## config.mk

```make
export PLATFORM = asap7
export DESIGN_NAME = z80_dma_busmaster_flat
export DESIGN_NICKNAME = d
export VERILOG_FILES = /design/src/rtl/z80_dma_busmaster_if.sv /design/src/rtl/z80_dma_busmaster.sv /design/src/flat_wrapper.sv
export SDC_FILE = /design/constraint.sdc
export NUM_CORES = 1
export LEC_CHECK = 0
export ABC_AREA = 1
export BUFFER_PORTS_ARGS = -buffer_cell BUFx2_ASAP7_75t_R
export CORE_UTILIZATION = 23
export CORNER = BC
export CTS_BUF_LIST = BUFx4_ASAP7_75t_R
export DETAILED_ROUTE_END_ITERATION = 10
export PLACE_DENSITY = 0.48
export SLEW_MARGIN = 20
export SYNTH_ARGS = -nofsm -noshare
export SYNTH_HDL_FRONTEND = slang
export SYNTH_SLANG_ARGS = --single-unit
```

## constraint.sdc

```tcl
# times in ps, capacitances in fF
create_clock -name eclk -period 410 [get_ports eclk]
set_input_delay 82 -clock eclk [delete_from_list [all_inputs] [get_ports eclk]]
set_output_delay 82 -clock eclk [all_outputs]
set_load 2 [all_outputs]
```

## src/rtl/z80_dma_busmaster_if.sv

```systemverilog
// System-bus bundle between the DMA block-copy engine, chip_z80 (bus handshake) and the RAM.
// Signal names follow the SoC bus naming; the leading underscore marks active-low lines.
interface z80_dma_busmaster_if;
   logic        _busrq;
   logic        _busak;
   logic        bus_oe;
   logic [15:0] ab_o;
   logic [7:0]  db_o;
   logic [7:0]  db_i;
   logic        _mreq_o;
   logic        _rd_o;
   logic        _wr_o;

   modport master (
      output _busrq, bus_oe, ab_o, db_o, _mreq_o, _rd_o, _wr_o,
      input  _busak, db_i
   );

   modport slave (
      input  _busrq, bus_oe, ab_o, db_o, _mreq_o, _rd_o, _wr_o,
      output _busak, db_i
   );
endinterface

```

## src/rtl/z80_dma_busmaster.sv

```systemverilog
// Block-copy DMA: borrows the Z80 bus via _busrq/_busak, copies len bytes src->dst, returns the bus.
// state | meaning
// IDLE  | waiting for start
// REQ   | _busrq low, waiting for synchronised _busak low
// RD    | memory read of src, ACC_CYCLES long
// WR    | memory write to dst, ACC_CYCLES long (_wr_o held off on the first cycle)
// REL   | _busrq high, waiting for synchronised _busak high
// DONE  | one-cycle done pulse
// ABORT | one-cycle error pulse after a _busak timeout
module z80_dma_busmaster #(
   parameter int ACC_CYCLES    = 4,
   parameter int BUSAK_TIMEOUT = 1023
) (
   input  logic                        eclk,
   input  logic                        ereset,
   input  logic                        start,
   input  logic [15:0]                 src_addr,
   input  logic [15:0]                 dst_addr,
   input  logic [15:0]                 len,
   output logic                        busy,
   output logic                        done,
   output logic                        error,
   z80_dma_busmaster_if.master         bus
);

   localparam int TW = $clog2((BUSAK_TIMEOUT > ACC_CYCLES) ? BUSAK_TIMEOUT : ACC_CYCLES);
   localparam logic [TW-1:0] ACC_LOAD = TW'(ACC_CYCLES - 1);
   localparam logic [TW-1:0] TO_LOAD  = TW'(BUSAK_TIMEOUT - 1);

   typedef enum logic [2:0] {
      S_IDLE, S_REQ, S_RD, S_WR, S_REL, S_DONE, S_ABORT
   } state_t;

   state_t        state_q, state_d;
   logic [TW-1:0] cnt_q, cnt_d;
   logic [15:0]   src_q, src_d;
   logic [15:0]   dst_q, dst_d;
   logic [15:0]   rem_q, rem_d;
   logic [7:0]    data_q, data_d;
   logic          busak_q;

   always_ff @(posedge eclk) begin
      if (ereset) begin
         state_q <= S_IDLE;
         cnt_q   <= '0;
         src_q   <= '0;
         dst_q   <= '0;
         rem_q   <= '0;
         data_q  <= '0;
         busak_q <= 1'b1;
      end else begin
         state_q <= state_d;
         cnt_q   <= cnt_d;
         src_q   <= src_d;
         dst_q   <= dst_d;
         rem_q   <= rem_d;
         data_q  <= data_d;
         busak_q <= bus._busak;
      end
   end

   // cnt_q is a down-counter; each state loads it on entry and watches for zero
   always_comb begin
      state_d = state_q;
      cnt_d   = (cnt_q != '0) ? cnt_q - TW'(1) : '0;
      src_d   = src_q;
      dst_d   = dst_q;
      rem_d   = rem_q;
      data_d  = data_q;
      unique case (state_q)
         S_IDLE: begin
            if (start) begin
               src_d = src_addr;
               dst_d = dst_addr;
               rem_d = len;
               if (len == 16'd0) begin
                  state_d = S_DONE;
               end else begin
                  state_d = S_REQ;
                  cnt_d   = TO_LOAD;
               end
            end
         end
         S_REQ: begin
            if (!bus._busak && !busak_q) begin
               state_d = S_RD;
               cnt_d   = ACC_LOAD;
            end else if (cnt_q == '0) begin
               state_d = S_ABORT;
            end
         end
         S_RD: begin
            if (cnt_q == '0) begin
               data_d  = bus.db_i;
               state_d = S_WR;
               cnt_d   = ACC_LOAD;
            end
         end
         S_WR: begin
            if (cnt_q == '0) begin
               src_d = src_q + 16'd1;
               dst_d = dst_q + 16'd1;
               rem_d = rem_q - 16'd1;
               if (rem_q == 16'd1) begin
                  state_d = S_REL;
                  cnt_d   = TO_LOAD;
               end else begin
                  state_d = S_RD;
                  cnt_d   = ACC_LOAD;
               end
            end
         end
         S_REL: begin
            if (bus._busak && busak_q) begin
               state_d = S_DONE;
            end else if (cnt_q == '0) begin
               state_d = S_ABORT;
            end
         end
         S_DONE:  state_d = S_IDLE;
         S_ABORT: state_d = S_IDLE;
         default: state_d = S_IDLE;
      endcase
   end

   // All outputs decode from registered state, so a reset shows on the very next cycle
   assign busy        = (state_q == S_REQ) || (state_q == S_RD) || (state_q == S_WR) || (state_q == S_REL);
   assign done        = (state_q == S_DONE);
   assign error       = (state_q == S_ABORT);
   assign bus._busrq  = !((state_q == S_REQ) || (state_q == S_RD) || (state_q == S_WR));
   assign bus.bus_oe  = (state_q == S_RD) || (state_q == S_WR);
   assign bus.ab_o    = (state_q == S_RD) ? src_q : ((state_q == S_WR) ? dst_q : 16'h0000);
   assign bus.db_o    = (state_q == S_WR) ? data_q : 8'h00;
   assign bus._mreq_o = !((state_q == S_RD) || (state_q == S_WR));
   assign bus._rd_o   = !(state_q == S_RD);
   assign bus._wr_o   = !((state_q == S_WR) && (cnt_q != ACC_LOAD));

endmodule
```

## src/flat_wrapper.sv

```systemverilog
// flat-port wrapper written by rule: the top's interface ports become plain ports
module z80_dma_busmaster_flat 
#(
   parameter int ACC_CYCLES    = 4,
   parameter int BUSAK_TIMEOUT = 1023
)
  (eclk, ereset, start, src_addr, dst_addr, len, busy, done, error, bus__busrq, bus_bus_oe, bus_ab_o, bus_db_o, bus__mreq_o, bus__rd_o, bus__wr_o, bus__busak, bus_db_i);
  z80_dma_busmaster_if bus_i ();
  input  logic eclk;
  input  logic ereset;
  input  logic start;
  input  logic [15:0] src_addr;
  input  logic [15:0] dst_addr;
  input  logic [15:0] len;
  output logic busy;
  output logic done;
  output logic error;
  output wire logic [$bits(bus_i._busrq)-1:0] bus__busrq;
  output wire logic [$bits(bus_i.bus_oe)-1:0] bus_bus_oe;
  output wire logic [$bits(bus_i.ab_o)-1:0] bus_ab_o;
  output wire logic [$bits(bus_i.db_o)-1:0] bus_db_o;
  output wire logic [$bits(bus_i._mreq_o)-1:0] bus__mreq_o;
  output wire logic [$bits(bus_i._rd_o)-1:0] bus__rd_o;
  output wire logic [$bits(bus_i._wr_o)-1:0] bus__wr_o;
  input wire logic [$bits(bus_i._busak)-1:0] bus__busak;
  input wire logic [$bits(bus_i.db_i)-1:0] bus_db_i;
  assign bus__busrq = bus_i._busrq;
  assign bus_bus_oe = bus_i.bus_oe;
  assign bus_ab_o = bus_i.ab_o;
  assign bus_db_o = bus_i.db_o;
  assign bus__mreq_o = bus_i._mreq_o;
  assign bus__rd_o = bus_i._rd_o;
  assign bus__wr_o = bus_i._wr_o;
  assign bus_i._busak = bus__busak;
  assign bus_i.db_i = bus_db_i;
  z80_dma_busmaster #(.ACC_CYCLES(ACC_CYCLES), .BUSAK_TIMEOUT(BUSAK_TIMEOUT)) u_core (.eclk(eclk), .ereset(ereset), .start(start), .src_addr(src_addr), .dst_addr(dst_addr), .len(len), .busy(busy), .done(done), .error(error), .bus(bus_i));
endmodule
```

* After elaboration in Yosys (flattened, before gate mapping) *
Cells that the tools add are included.
W data, S select, Z words.

word-level totals
  logic and storage cells = 72
  output and inout port bits = 32
  input bits = 60
  bits in registers = 70

operators by class
  muxes and demuxes = 29
  reductions and logical operators = 21
  equality and inequality tests = 11
  $add $sub $neg = 4

operators by type and width
  kind                     number
  $mux W16                 8
  $pmux W16 S2             3
  $mux W10                 7
  $pmux W10 S4             1
  $add A16 B1 Y16 const B  2
  $mux W3                  8
  $eq A16 B1 Y1 const B    1
  $logic_not A16 Y1        1
  $sub A16 B1 Y16 const B  1
  $pmux W3 S5              1
  $logic_not A10 Y1        1
  $ne A10 B2 Y1 const B    1
  $reduce_bool A10 Y1      1
  $sub A10 B1 Y10 const B  1
  $eq A3 B3 Y1 const B     3
  $mux W8                  1
  $eq A3 B2 Y1 const B     2
  $logic_not A1 Y1         6
  $reduce_and A3 Y1        2
  $logic_or A1 B1 Y1       4
  $ne A2 B1 Y1 const B     2
  $eq A3 B1 Y1 const B     1
  $logic_and A1 B1 Y1      3
  $logic_not A3 Y1         1
  other kinds (3)          3

* Logic depth before layout (Yosys ltp) *
Gate-level depths: netlist of run 1.

  depth after elaboration = 5
  depth in mapped cells = 11
  mapped depth without buffers = 9

* Worst setup path before layout of run 1 *
OpenSTA, ideal clock, no wires.

  kind = reg2out
  from = register u_core.state_q[0]
  to = output port bus__wr_o
  buffers on the path = 4
  arrival = 200.7 ps
  stages on the path, launching flop included = 9
  slack = 127.3 ps
  data required time = 328.0 ps
  path through = DFFHQNx1 BUFx4f INVx1 AND3x4 INVx1 BUFx2 BUFx3 BUFx2 AO21x1

between the ends
  word-level cells in the longest chain between the ends = 3

ends and longest elaborated chain
  item                    line                      RTL
  from (decl)             z80_dma_busmaster.sv:34   state_t state_q, state_d;
  from (signal assigned)  z80_dma_busmaster.sv:52   state_q <= state_d;
  $eq A3 B2 Y1            z80_dma_busmaster.sv:136  assign bus._wr_o = !((state_q == S_WR) && (cnt_q != ACC_LOAD));
  $logic_and A1 B1 Y1     z80_dma_busmaster.sv:136
  $logic_not A1 Y1        z80_dma_busmaster.sv:136
  to (decl)               flat_wrapper.sv:24        output wire logic [$bits(bus_i._wr_o)-1:0] bus__wr_o;

No other way between the ends.

* Worst setup path after layout of run 1 *
  from = register u_core.state_q[0]
  to = output port bus_ab_o[15]

between the ends
  word-level cells in the longest chain between the ends = 3
  elaborated cells on any way between the ends = 4
  classes of those cells = eq/ne (2); mux (2)

ends and longest elaborated chain
  item          line                      RTL
  $eq A3 B2 Y1  z80_dma_busmaster.sv:132  assign bus.ab_o = (state_q == S_RD) ? src_q : ((state_q == S_WR) ? dst_q : 16'h0000);
  $mux W16      z80_dma_busmaster.sv:132
  $mux W16 (*)  z80_dma_busmaster.sv:132
  to (decl)     flat_wrapper.sv:20        output wire logic [$bits(bus_i.ab_o)-1:0] bus_ab_o;

Every way passes the cells marked *; elsewhere a longest branch is shown, timed or not.

==> results of run 1 <==
-- where the power goes --
part | internal [µW] | total, µW | switching, µW
Combinational | 370 | 890 | 520
Clock | 68.8 | 169 | 100
Sequential | 432 | 551 | 119
-- registers in the layout (all words and copies together), names as in the netlist --
signal          flops
u_core.busak_q      1
u_core.data_q       8
u_core.state_q      3
u_core.dst_q       16
u_core.rem_q       16
u_core.src_q       16
u_core.cnt_q       10
-- logic make-up (layout without fill, tap and decap cells) --
kind of cell / after synthesis / count (layout)
xor+xnor: 14 / 14
buf+inv: 109 / 186
flops: 70 / 70
compound gates: 225 / 225
simple gates: 224 / 224
-- cells in the final DEF, fill, tap and decap left out, drive strengths merged, types with 3 or more instances in the layout --
cell    instances
AND2           33
AND3           25
AO21           78
AO22            3
AO32            8
AOI21          66
AOI211          3
BUF           108
DFFHQN         70
INV            78
NAND2          66
NAND3           8
NOR2           67
NOR3           12
OA21           29
OA211           8
OAI21          22
OAI22           5
OR4            10
XOR2           12
-- through the flow --
stage,cells,instance area (µm²),power (µW),hold WS (ps)
floorplan,642,74.6,1350,42.4
global placement,836,82.9,1460,44.0
detailed placement,836,82.9,1460,44.2
CTS,851,84.3,1620,44.4
global route,851,84.3,1680,44.5
finish,851,84.3,1610,44.6
-- metal layers --
metal / vias up / wire length, µm / global-route usage, %
M6: 0 / 0 / 0
M1: 2298 / - / -
M2: 3140 / 885 / 14.9
M3: 245 / 885 / 10.8
M4: 51 / 137 / 1.96
M5: 0 / 54 / 1.39
M7: - / 0 / 0
-- worst paths after layout --
kind	cells after the start	slack, ps	start	endpoint
setup reg to reg	8	84	u_core.state_q[0]	u_core.src_q[13]
hold / removal	1	45	u_core.dst_q[9]	u_core.dst_q[9]
setup / recovery	6	20	u_core.state_q[0]	bus_ab_o[15]
hold reg to reg	1	45	u_core.dst_q[9]	u_core.dst_q[9]
-- layout make-up --
cell class / instances / area, µm² / share of cell area [%]
clock buffers: 11 / 1.12 / 1.33
repair buffers: 97 / 7.33 / 8.70
inverters: 74 / 3.28 / 3.89
multi-input cells: 463 / 48.0 / 56.9
well taps: 132 / 3.85 / 4.57
clock inverters: 4 / 0.306 / 0.363
flip-flops and latches: 70 / 20.4 / 24.2
==> summary by stage, run 1 <==
Outcome
The flow ran to the end, and the final reports show no timing, DRC or antenna violations.

Logic synthesis
Summing the areas of all and, or, nand and nor instances in the mapped netlist gives between 20 and 30% of the synthesized area. By count the netlist is led by AO21x1, INVx1, DFFHQNx1. Among all flip-flop cells after synthesis, the most frequent one is DFFHQNx1. Sorting the synthesized cells by area gives the leading types as DFFHQNx1, AOI21x1, AO21x1, NOR2x1, NAND2x1. The synthesized netlist contains 34 unique library cells. The yosys synthesis warning count is 1. For this run, the register share of the synthesized area comes to about 27%. By area, the combinational part of the netlist is dominated by compound AO/OA/AOI/OAI gates. The synthesized netlist devotes between 30% and 40% of its cell area to compound gates. The average cell area after synthesis is between 0.1 and 0.15 µm². The area share of the largest cell type after synthesis is ~27%. After synthesis, the share of flip-flops with an asynchronous set or reset is 0%.

Summing the areas of all xor and xnor instances in the mapped netlist gives around 3.0% of the synthesized area. Counting flops and latches in the post-synthesis netlist gives 70. The total nets after synthesis is around 700. The synthesized netlist devotes 0% of its cell area to adder and majority cells.

AO21x1 is the most common cell in the netlist. The gate count of the mapped netlist is between 600 and 700. In this run the cell area of the synthesized design comes to approximately 75 µm². The post-synthesis cell type with the largest combined area is DFFHQNx1.

Detailed routing
The count of routing violations after the opening detailed-route iteration is 110. The overall routed net length is about 2000 µm. The DRC violation count after routing is 0. The via count of the routed design is 5734. The number of search-and-repair iterations in the first detailed-routing pass is 2.

Dividing the detail-routed wire length by the instance count gives around 2.3 µm. The post-route antenna net violation count is 0. The vias per cell is just under 7.

Critical path
The slowest cell on the critical path is DFFHQNx1. The worst setup path is captured at a primary output. For the worst setup path, the data arrival time is 308 ps.

The category of the worst setup path launch point is a flip-flop. The worst setup path is of the flip-flop to primary output kind. In this design, the stage delay of the slowest critical-path cell is 60 ps. The kind of cell adding the most delay to the critical path is buffers and inverters.

The maximum fanout count along the critical path is 26. Data on the critical path is required at its endpoint by roughly 330 ps. Walking the worst path, the cells encountered are INVx1, AND3x4, INVx2, NOR2x1, AO21x1, BUFx2. The count of buffering cells on the critical path with inverters included is 3.

STA
The worst pin sits at a relative slew slack of between 50% and 60%. In the final timing run, aggregate negative setup slack is 0 ps. After layout, the worst setup slack is 20.2 ps. Counting I/O delays and the setup requirement, the final critical path takes between 300 and 400 ps.

The pin slew with the least headroom to its limit is ~150 ps. Dividing the final minimum period by the clock period gives between 90 and 100%. The final setup violation count is 0.

Setup repair after global routing left no endpoint under its margin. The highest achievable clock rate is between 2000 and 3000 MHz. On the final layout, the worst clock skew is roughly 3.7 ps. The max-slew violation count is 0. The number of hold violations in the final report came to 0.

Power and ir drop
The cell leakage power is approximately 0.048 µW. IR analysis of the VDD net gives a maximum drop of 3.95 mV. The power per unit of standard cell area is 19100 nW/µm².

CTS
CTS placed an instance of BUFx4 at the clock tree root. The number of clock sinks is 70. The maximum number of buffers from clock root to sink is 2. The later-pin clock latency in the skew report is ~49 ps. Clock-pin slew was measured on the worst setup and hold paths at approximately 19 ps. The total of cells resized after clock tree synthesis is 0. After clock tree synthesis, the flow added hold-fix buffers numbering 0. The H-tree was split into 3 levels. The number of post-CTS setup repair buffers is 0. The clock tree from TritonCTS is built. The number of buffers inserted during clock tree synthesis is 9.

Global route
In the global route stage, overall resource usage came out at roughly 6%. The total global routing overflow is 0. The first global-routing pass estimated roughly 3000 µm of wire. The via count of the first global-routing pass is 5225. Entering global routing, the biggest net connects 49 pins.

Final layout
The fraction of final layout cells sized beyond drive strength 1 is 28.5%. The area growth from synthesis to layout is 13.1%. For this run, the post-layout net count is approximately 780. The filler cell count in the final layout is between 1500 and 2000. The final cell utilization of the core is a little over a quarter.

The number of inserted diodes is 0.

Floorplanning
For this configuration, the core starts out at a cell density of about a quarter. The number of top-level pins is slightly above 90. The placeable core region is roughly 320 µm². The floorplan step defined a die boundary enclosing ~400 µm². The site row count is between 60 and 70. The die outline width is 20.0 µm. Measured along the y axis, the die boundary spans 20.0 µm.

Placement
The pre-CTS setup slack is around 71 ps. At the end of routability-driven placement, the weighted congestion stood at 0.538. Port buffering added just over 90 buffers. Summed over all nets, the half-perimeter wirelength after detailed placement is 1450 µm.

Hold path
The path category of the worst min-delay check is flip-flop to flip-flop.

Run
Max-cap violations in this run came to 0.
Power figures use the tool's default switching activity.
==> run 2, diff against run 1 <==
Settings changed: CORE_UTILIZATION 23 to 55, PLACE_DENSITY 0.48 to 0.86, SKIP_CTS_REPAIR_TIMING from default to 1.
==> summary by stage, run 2 (synthesis gave the netlist of run 1 again) <==
Detailed routing
The overall routed net length is 1610 µm (-18%). The via count of the routed design came to 5913 (+3.1%). The wire length on M4 is 192 µm (+40%). The vias per cell came to 7.35 (+9.0%). The detailed-routing wirelength on M2 was 575 µm (-35%). The count of routing violations after the opening detailed-route iteration was 97 (-12%). The post-route antenna net violation count is 0 (unchanged). The number of search-and-repair iterations in the first detailed-routing pass was 4 (+2). The average routed wire per standard cell is 2.00 µm (-13%). The DRC violation count after routing came to 0 (unchanged).

The routed wire length on M3 was 765 µm (-14%).

CTS
The number of H-tree branching levels came to 3 (unchanged). The clock slew seen by the registers of the worst setup and hold paths is 16 ps (-2 ps). The number of buffers inserted during clock tree synthesis was 9 (unchanged). TritonCTS built the clock tree. The maximum number of buffers from clock root to sink is 2 (unchanged). The master cell of the clock root buffer is BUFx4. The number of clock sinks was 70 (unchanged). The later-pin clock latency in the skew report was 47 ps (-2 ps).

Power and ir drop
The share of power burned in combinational logic was 55.6% (+0.3 points). The power per unit of standard cell area came to 19300 nW/µm² (+1.4%). The power spent charging and discharging nets is 730 µW (-1.1%). The maximum ir drop on the vdd rail is 5.63 mV (+42%). The clock network fraction of total power is 9.9% (-0.6 points). The cell-internal power came to 872 µW (+0.20%). The relative contribution of sequential cells to total power is 34.5% (+0.3 points). The cell leakage power is 0.0476 µW (-0.30%). The overall power is 1600 µW (-0.41%).

The net switching fraction of the power is 45.6% (-0.33 points).

Critical path
The category of the worst setup path launch point is a flip-flop. The most critical setup path has its startpoint at u_core.state_q[1]. The worst register-to-register path begins at u_core.state_q[1]. The maximum fanout count along the critical path is 34 (+31%).

The register-to-register setup slack is 83 ps (about the same). The required time at the worst-slack endpoint is 328 ps (about the same). The path depth of the worst reg2reg path is 7 (-1). The worst setup path is of the flip-flop to primary output kind. The critical path capture point is bus_ab_o[15].

The worst path arrival time is 309 ps (about the same). STA classifies the critical path endpoint as a primary output. The worst register-to-register path ends at u_core.cnt_q[4].

Global route
The first-pass GRT wire length was 2580 µm (-13%). The maximum number of pins on one net before global-route repair is 49 (unchanged). The all-layer global routing usage is 10.9% (+4.9 points).

The via count of the first global-routing pass was 5632 (+7.8%). The total global routing overflow came to 0 (unchanged).

Floorplanning
The placeable core region is 132 µm² (-59%). The full die area is 186 µm² (-53%). The height of the die is 13.6 µm (-32%). The effective utilization at floorplan was 56.6% (+33 points). The site row count is 42 (-36%). The number of top-level pins is 92 (unchanged). The die outline width is 13.6 µm (-32%).

Hold path
The path category of the worst min-delay check is flip-flop to flip-flop. The worst hold path stage count is 1 (unchanged).

Placement
The total placed instance area is 81.5 µm² (-1.7%). The placed wire-length estimate after detailed placement is 1190 µm (-18%). The final weighted congestion in routability-driven placement is 0.568 (+5.6%). The number of buffers added on ports was 91 (unchanged).

STA
The clock skew after layout was 2.68 ps (-0.993 ps). The max-slew violation count is 0 (unchanged). The final setup violation count is 0 (unchanged). The setup total negative slack came to 0 ps (unchanged). The worst slew slack as a fraction of its limit is 48.7% (-3.1 points).

Setup repair after global routing left no endpoint under its margin. The number of hold violations in the final report is 0 (unchanged). The highest achievable clock rate is 2560 MHz (-0.35%). The pin slew with the least headroom to its limit is 164 ps (+10.1 ps). The part of the cycle the worst path needs is 95.4% (+0.33 points). The time the worst path needs with I/O delays and setup is 391 ps (+1.35 ps).

Final layout
The number of inserted diodes is 0 (unchanged). The post-layout net count is 777 (+0.26%). In the final layout, the registers with the most flip-flops are u_core.dst_q: 16 flops, u_core.rem_q: 16 flops, u_core.src_q: 16 flops. In the layout the commonest cells are BUFx2, AO21x1, INVx1. The library cell used most frequently in the layout, excluding fill and tap cells, is BUFx2.

The fraction of final layout cells sized beyond drive strength 1 is 28.7% (+0.20 points). The filler cell count in the final layout is 724 (-53%). The final instance area is 82.8 µm² (-1.7%). Compared with the post-synthesis result, the final layout area differs by 11.1%.

Outcome
The flow ran to the end, and the final reports show no timing, DRC or antenna violations.

Run
The count of max-cap constraint violations came to 0 (unchanged).
==> run 2: cell count changes in the layout (fill, tap and decap cells not counted) <==
cell,previous run,this run
INVx4,1,0
BUFx3,3,8
INVx5,1,0
INVx2,5,7
BUFx6f,3,0
==> run 2: routing by layer <==
layer	GRT usage, %	vias up	share of wire (%)
M7	0	-	0
M3	21.6	414	47
M5	4.20	0	4.8
M1	-	2302	-
M6	0	0	0
M2	24.2	3123	36
M4	3.17	74	12
==> run 2: stage by stage <==
step                      hold WS (ps)  std cells  setup WS (ps)  utilization (%)
after floorplan                   42.4        642            127                -
after global placement            43.8        790           80.2             61.9
after detailed placement          43.8        790           72.4             61.9
after CTS                         44.1        805           20.3             62.9
after global routing              45.1        805           7.19             62.9
final                             43.8        805           18.8             62.9
==> run 2: power groups by stage <==
stage	Combinational [µW]	Sequential, µW	Clock (µW)
finish	892	552	159
global route	928	559	168
CTS	887	551	159
detailed placement	884	561	0
global placement	868	558	0
floorplan	808	541	0
==> run 2: worst min-delay path by stage <==
stage / startpoint / end
floorplan: u_core.dst_q[9] / u_core.dst_q[9]
global placement: u_core.dst_q[9] / u_core.dst_q[9]
detailed placement: u_core.dst_q[9] / u_core.dst_q[9]
CTS: u_core.dst_q[9] / u_core.dst_q[9]
global route: u_core.dst_q[9] / u_core.dst_q[9]
finish: u_core.dst_q[9] / u_core.dst_q[9]
==> run 2: cell type report <==
| type | count | area, µm² | share of cell area (%) |
|---|---|---|---|
| well taps | 84 | 2.45 | 2.96 |
| repair buffers | 99 | 7.33 | 8.85 |
| multi-input cells | 463 | 48.0 | 58.0 |
| inverters | 74 | 3.28 | 3.96 |
| flip-flops and latches | 70 | 20.4 | 24.6 |
| clock inverters | 4 | 0.233 | 0.282 |
| clock buffers | 11 | 1.12 | 1.36 |
==> run 2: worst max-delay path, stage by stage, from the launching register on <==
cell,delay [ps]
DFFHQNx1,59
INVx1,38
AND3x4,50
INVx2,52
NOR2x1,21
AO21x1,20
BUFx2,16
==> run 3, diff against run 2 <==
Settings changed: ABC_AREA 1 to 0, CTS_BUF_LIST BUFx4_ASAP7_75t_R to BUFx8_ASAP7_75t_R.
==> summary by stage, run 3 <==
Critical path
STA classifies the critical path endpoint as a primary output. The category of the critical setup timing path is flip-flop to primary output. The register-to-register setup slack is 125 ps (+42 ps).

The maximum fanout count along the critical path is 34 (unchanged). The longest individual stage delay on the worst path is 62 ps (+3 ps). For this design, the slowest cell found on the critical path is OR3x2. The required time at the worst-slack endpoint is 328 ps (about the same).

The critical path goes through INVx2, OR3x2, NOR2x1, BUFx2. The worst path arrival time was 229 ps (-81 ps). The worst setup path is launched from a flip-flop.

Logic synthesis
The count of state elements after synthesis is 70 (unchanged). The post-synthesis cell type with the largest combined area is DFFHQNx1. The gate count of the mapped netlist came to 582 (-9.3%). After synthesis, the cell types taking the most area are DFFHQNx1, NAND2x1, OA21x2, AO21x1, OA211x2. The area share of the largest cell type after synthesis is 29.5% (+2.1 points). The yosys synthesis warning count is 1 (unchanged). The commonest cells after synthesis are DFFHQNx1, NAND2x1, AO21x1.

The netlist area before placement is 69.3 µm² (-7.1%). The total nets after synthesis was 642 (-8.5%). The proportion of synthesized flip-flops having asynchronous set or reset was 0% (unchanged).

The sequential element share of the synthesized area is 29.5% (+2.1 points). The average cell area after synthesis was 0.119 µm² (+2.5%). The number of unique standard cell types used by synthesis is 36 (+5.9%). The cell with the most instances after synthesis is DFFHQNx1. The predominant post-synthesis flop cell is DFFHQNx1.

Detailed routing
The overall routed net length came to 1520 µm (-6.0%). The vias per cell was 7.90 (+7.5%). The count of routing violations after the opening detailed-route iteration is 156 (+61%). The post-route antenna net violation count is 0 (unchanged). The via count of the routed design is 5806 (-1.8%). The number of search-and-repair iterations in the first detailed-routing pass was 4 (unchanged). The average routed wire per standard cell is 2.06 µm (+3.0%). The DRC violation count after routing was 0 (unchanged).

STA
The final setup violation count was 0 (unchanged). The clock skew after layout is 2.68 ps (-0.00281 ps). The worst slew slack as a fraction of its limit came to 34.4% (-14 points). The pin slew with the least headroom to its limit is 210 ps (+45.8 ps). The time the worst path needs with I/O delays and setup is 311 ps (-80.6 ps). The worst path setup slack after routing was 99.4 ps (+80.6 ps).

The highest achievable clock rate is 3220 MHz (+26%). The setup total negative slack was 0 ps (unchanged). The number of hold violations in the final report is 0 (unchanged).

The part of the cycle the worst path needs is 75.7% (-20 points). Setup repair after global routing left no endpoint under its margin. The max-slew violation count is 0 (unchanged).

Global route
The layer carrying the most global-route usage is M2. The via count of the first global-routing pass is 5316 (-5.6%). The all-layer global routing usage is 10.5% (-0.37 points). The M4 global-route usage was 2.79% (-0.38 points).

The maximum number of pins on one net before global-route repair is 53 (+8.2%). The M2 track utilization from global routing is 24.5% (+0.28 points). The total global routing overflow is 0 (unchanged). The first-pass GRT wire length came to 2460 µm (-4.6%). The fraction of M3 tracks used by global routing is 20.8% (-0.80 points).

Placement
The final weighted congestion in routability-driven placement was 0.562 (-1.1%). The placed wire-length estimate after detailed placement is 1080 µm (-9.4%). The number of buffers added on ports came to 91 (unchanged). The pre-CTS setup slack is 128 ps (+56.0 ps).

Final layout
The area added between synthesis and finish is 12.5%. The post-layout net count is 708 (-8.9%). The fraction of final layout cells sized beyond drive strength 1 is 38.6% (+9.9 points). The number of inserted diodes was 0 (unchanged). In the layout the commonest cells are BUFx2, DFFHQNx1, NAND2x1.

The largest registers in the layout are u_core.dst_q: 16 flops, u_core.rem_q: 16 flops, u_core.src_q: 16 flops. The filler cell count in the final layout came to 644 (-11%). The most frequent standard cell in the layout excluding fill and tap cells is BUFx2.

CTS
The number of clock sinks was 70 (unchanged). The later-pin clock latency in the skew report was 42 ps (-6 ps). The master cell of the clock root buffer is BUFx8. The clock tree from TritonCTS is built.

The maximum number of buffers from clock root to sink is 2 (unchanged). The number of H-tree branching levels is 3 (unchanged). The number of buffers inserted during clock tree synthesis is 9 (unchanged). The clock slew seen by the registers of the worst setup and hold paths is 12 ps (-4 ps).

Floorplanning
The height of the die is 13.2 µm (-3.1%). The site row count is 41 (-2.4%). The number of top-level pins came to 92 (unchanged).

The placeable core region is 124 µm² (-6.0%). The effective utilization at floorplan came to 56.0% (-0.63 points). The full die area is 175 µm² (-6.0%). The die outline width is 13.2 µm (-3.1%).

Power and ir drop
The power per unit of standard cell area is 18900 nW/µm² (-2.4%). The cell leakage power came to 0.0485 µW (+1.7%). The maximum ir drop on the vdd rail is 10.0 mV (+78%).

Hold path
The worst hold path belongs to the class flip-flop to flip-flop.

Outcome
The flow ran to the end, and the final reports show no timing, DRC or antenna violations.

Run
The count of max-cap constraint violations is 0 (unchanged).
run 3: cell count changes after synthesis, sizes merged, moves of 17 or more:
cell | before | now
NOR2 | 67 | 22
AOI21 | 66 | 27
OA211 | 8 | 42
INV | 74 | 41
OR3 | 1 | 28
OA21 | 29 | 51
AO21 | 78 | 57
OR2 | 0 | 17
run 3: worst paths after layout:
kind | from | endpoint | cells after the start
worst max register to register | u_core.state_q[2] | u_core.dst_q[7] | 6
worst min-delay path | u_core.src_q[9] | u_core.src_q[9] | 1
worst max-delay path | u_core.state_q[2] | bus_db_o[6] | 4
worst min register to register | u_core.src_q[9] | u_core.src_q[9] | 1
run 3: report_power, final:
group	total (µW)	internal (µW)	leakage (µW)	switching [µW]
Combinational	762	363	0.0353	399
Sequential	490	392	0.0113	98.1
Clock	221	110	0.00183	111
Total	1470	864	0.0485	608
run 3: kinds of logic (layout without fill, tap and decap cells):
group	Yosys count	count (layout)	synth area share, %
AOI/OAI and AO/OA	220	220	35.2
and+or+nand+nor	204	204	27.2
xor gates and xnor gates	3	3	0.694
DFF	70	70	29.5
buffers and inverters	85	156	7.36
run 3: area by class of cell:
class,instances,area [µm²],area share [%]
sequential,70,20.4,26.2
multi-input combinational,427,43.8,56.2
inverter,41,1.81,2.32
clock buffer,9,1.57,2.02
clock inverter,7,0.612,0.785
timing repair buffer,99,7.39,9.48
tap,82,2.39,3.07
run 3: worst max-delay path: cells and delay by family, from the launching register on:
| family | cells | cell delay, ps |
|---|---|---|
| flops | 1 | 55 |
| simple gates | 2 | 78 |
| buf+inv | 2 | 40 |
run 3: per-stage QoR:
stage / area, µm² / instances / power, µW / hold slack, ps / util (%)
after floorplan: 69.3 / 582 / 1160 / 40.3 / -
after global placement: 75.8 / 719 / 1240 / 42.2 / 61.3
after detailed placement: 75.8 / 719 / 1250 / 42.1 / 61.3
after CTS: 78.0 / 735 / 1470 / 43.1 / 63.0
after global routing: 78.0 / 735 / 1520 / 44.8 / 63.0
final: 78.0 / 735 / 1470 / 42.8 / 63.0
run 3: metal layers:
layer / wire length, µm / up-vias
M1: - / 2229
M2: 556 / 3100
M3: 723 / 417
M4: 183 / 58
M5: 51 / 2
M6: 0 / 0
M7: 0 / -
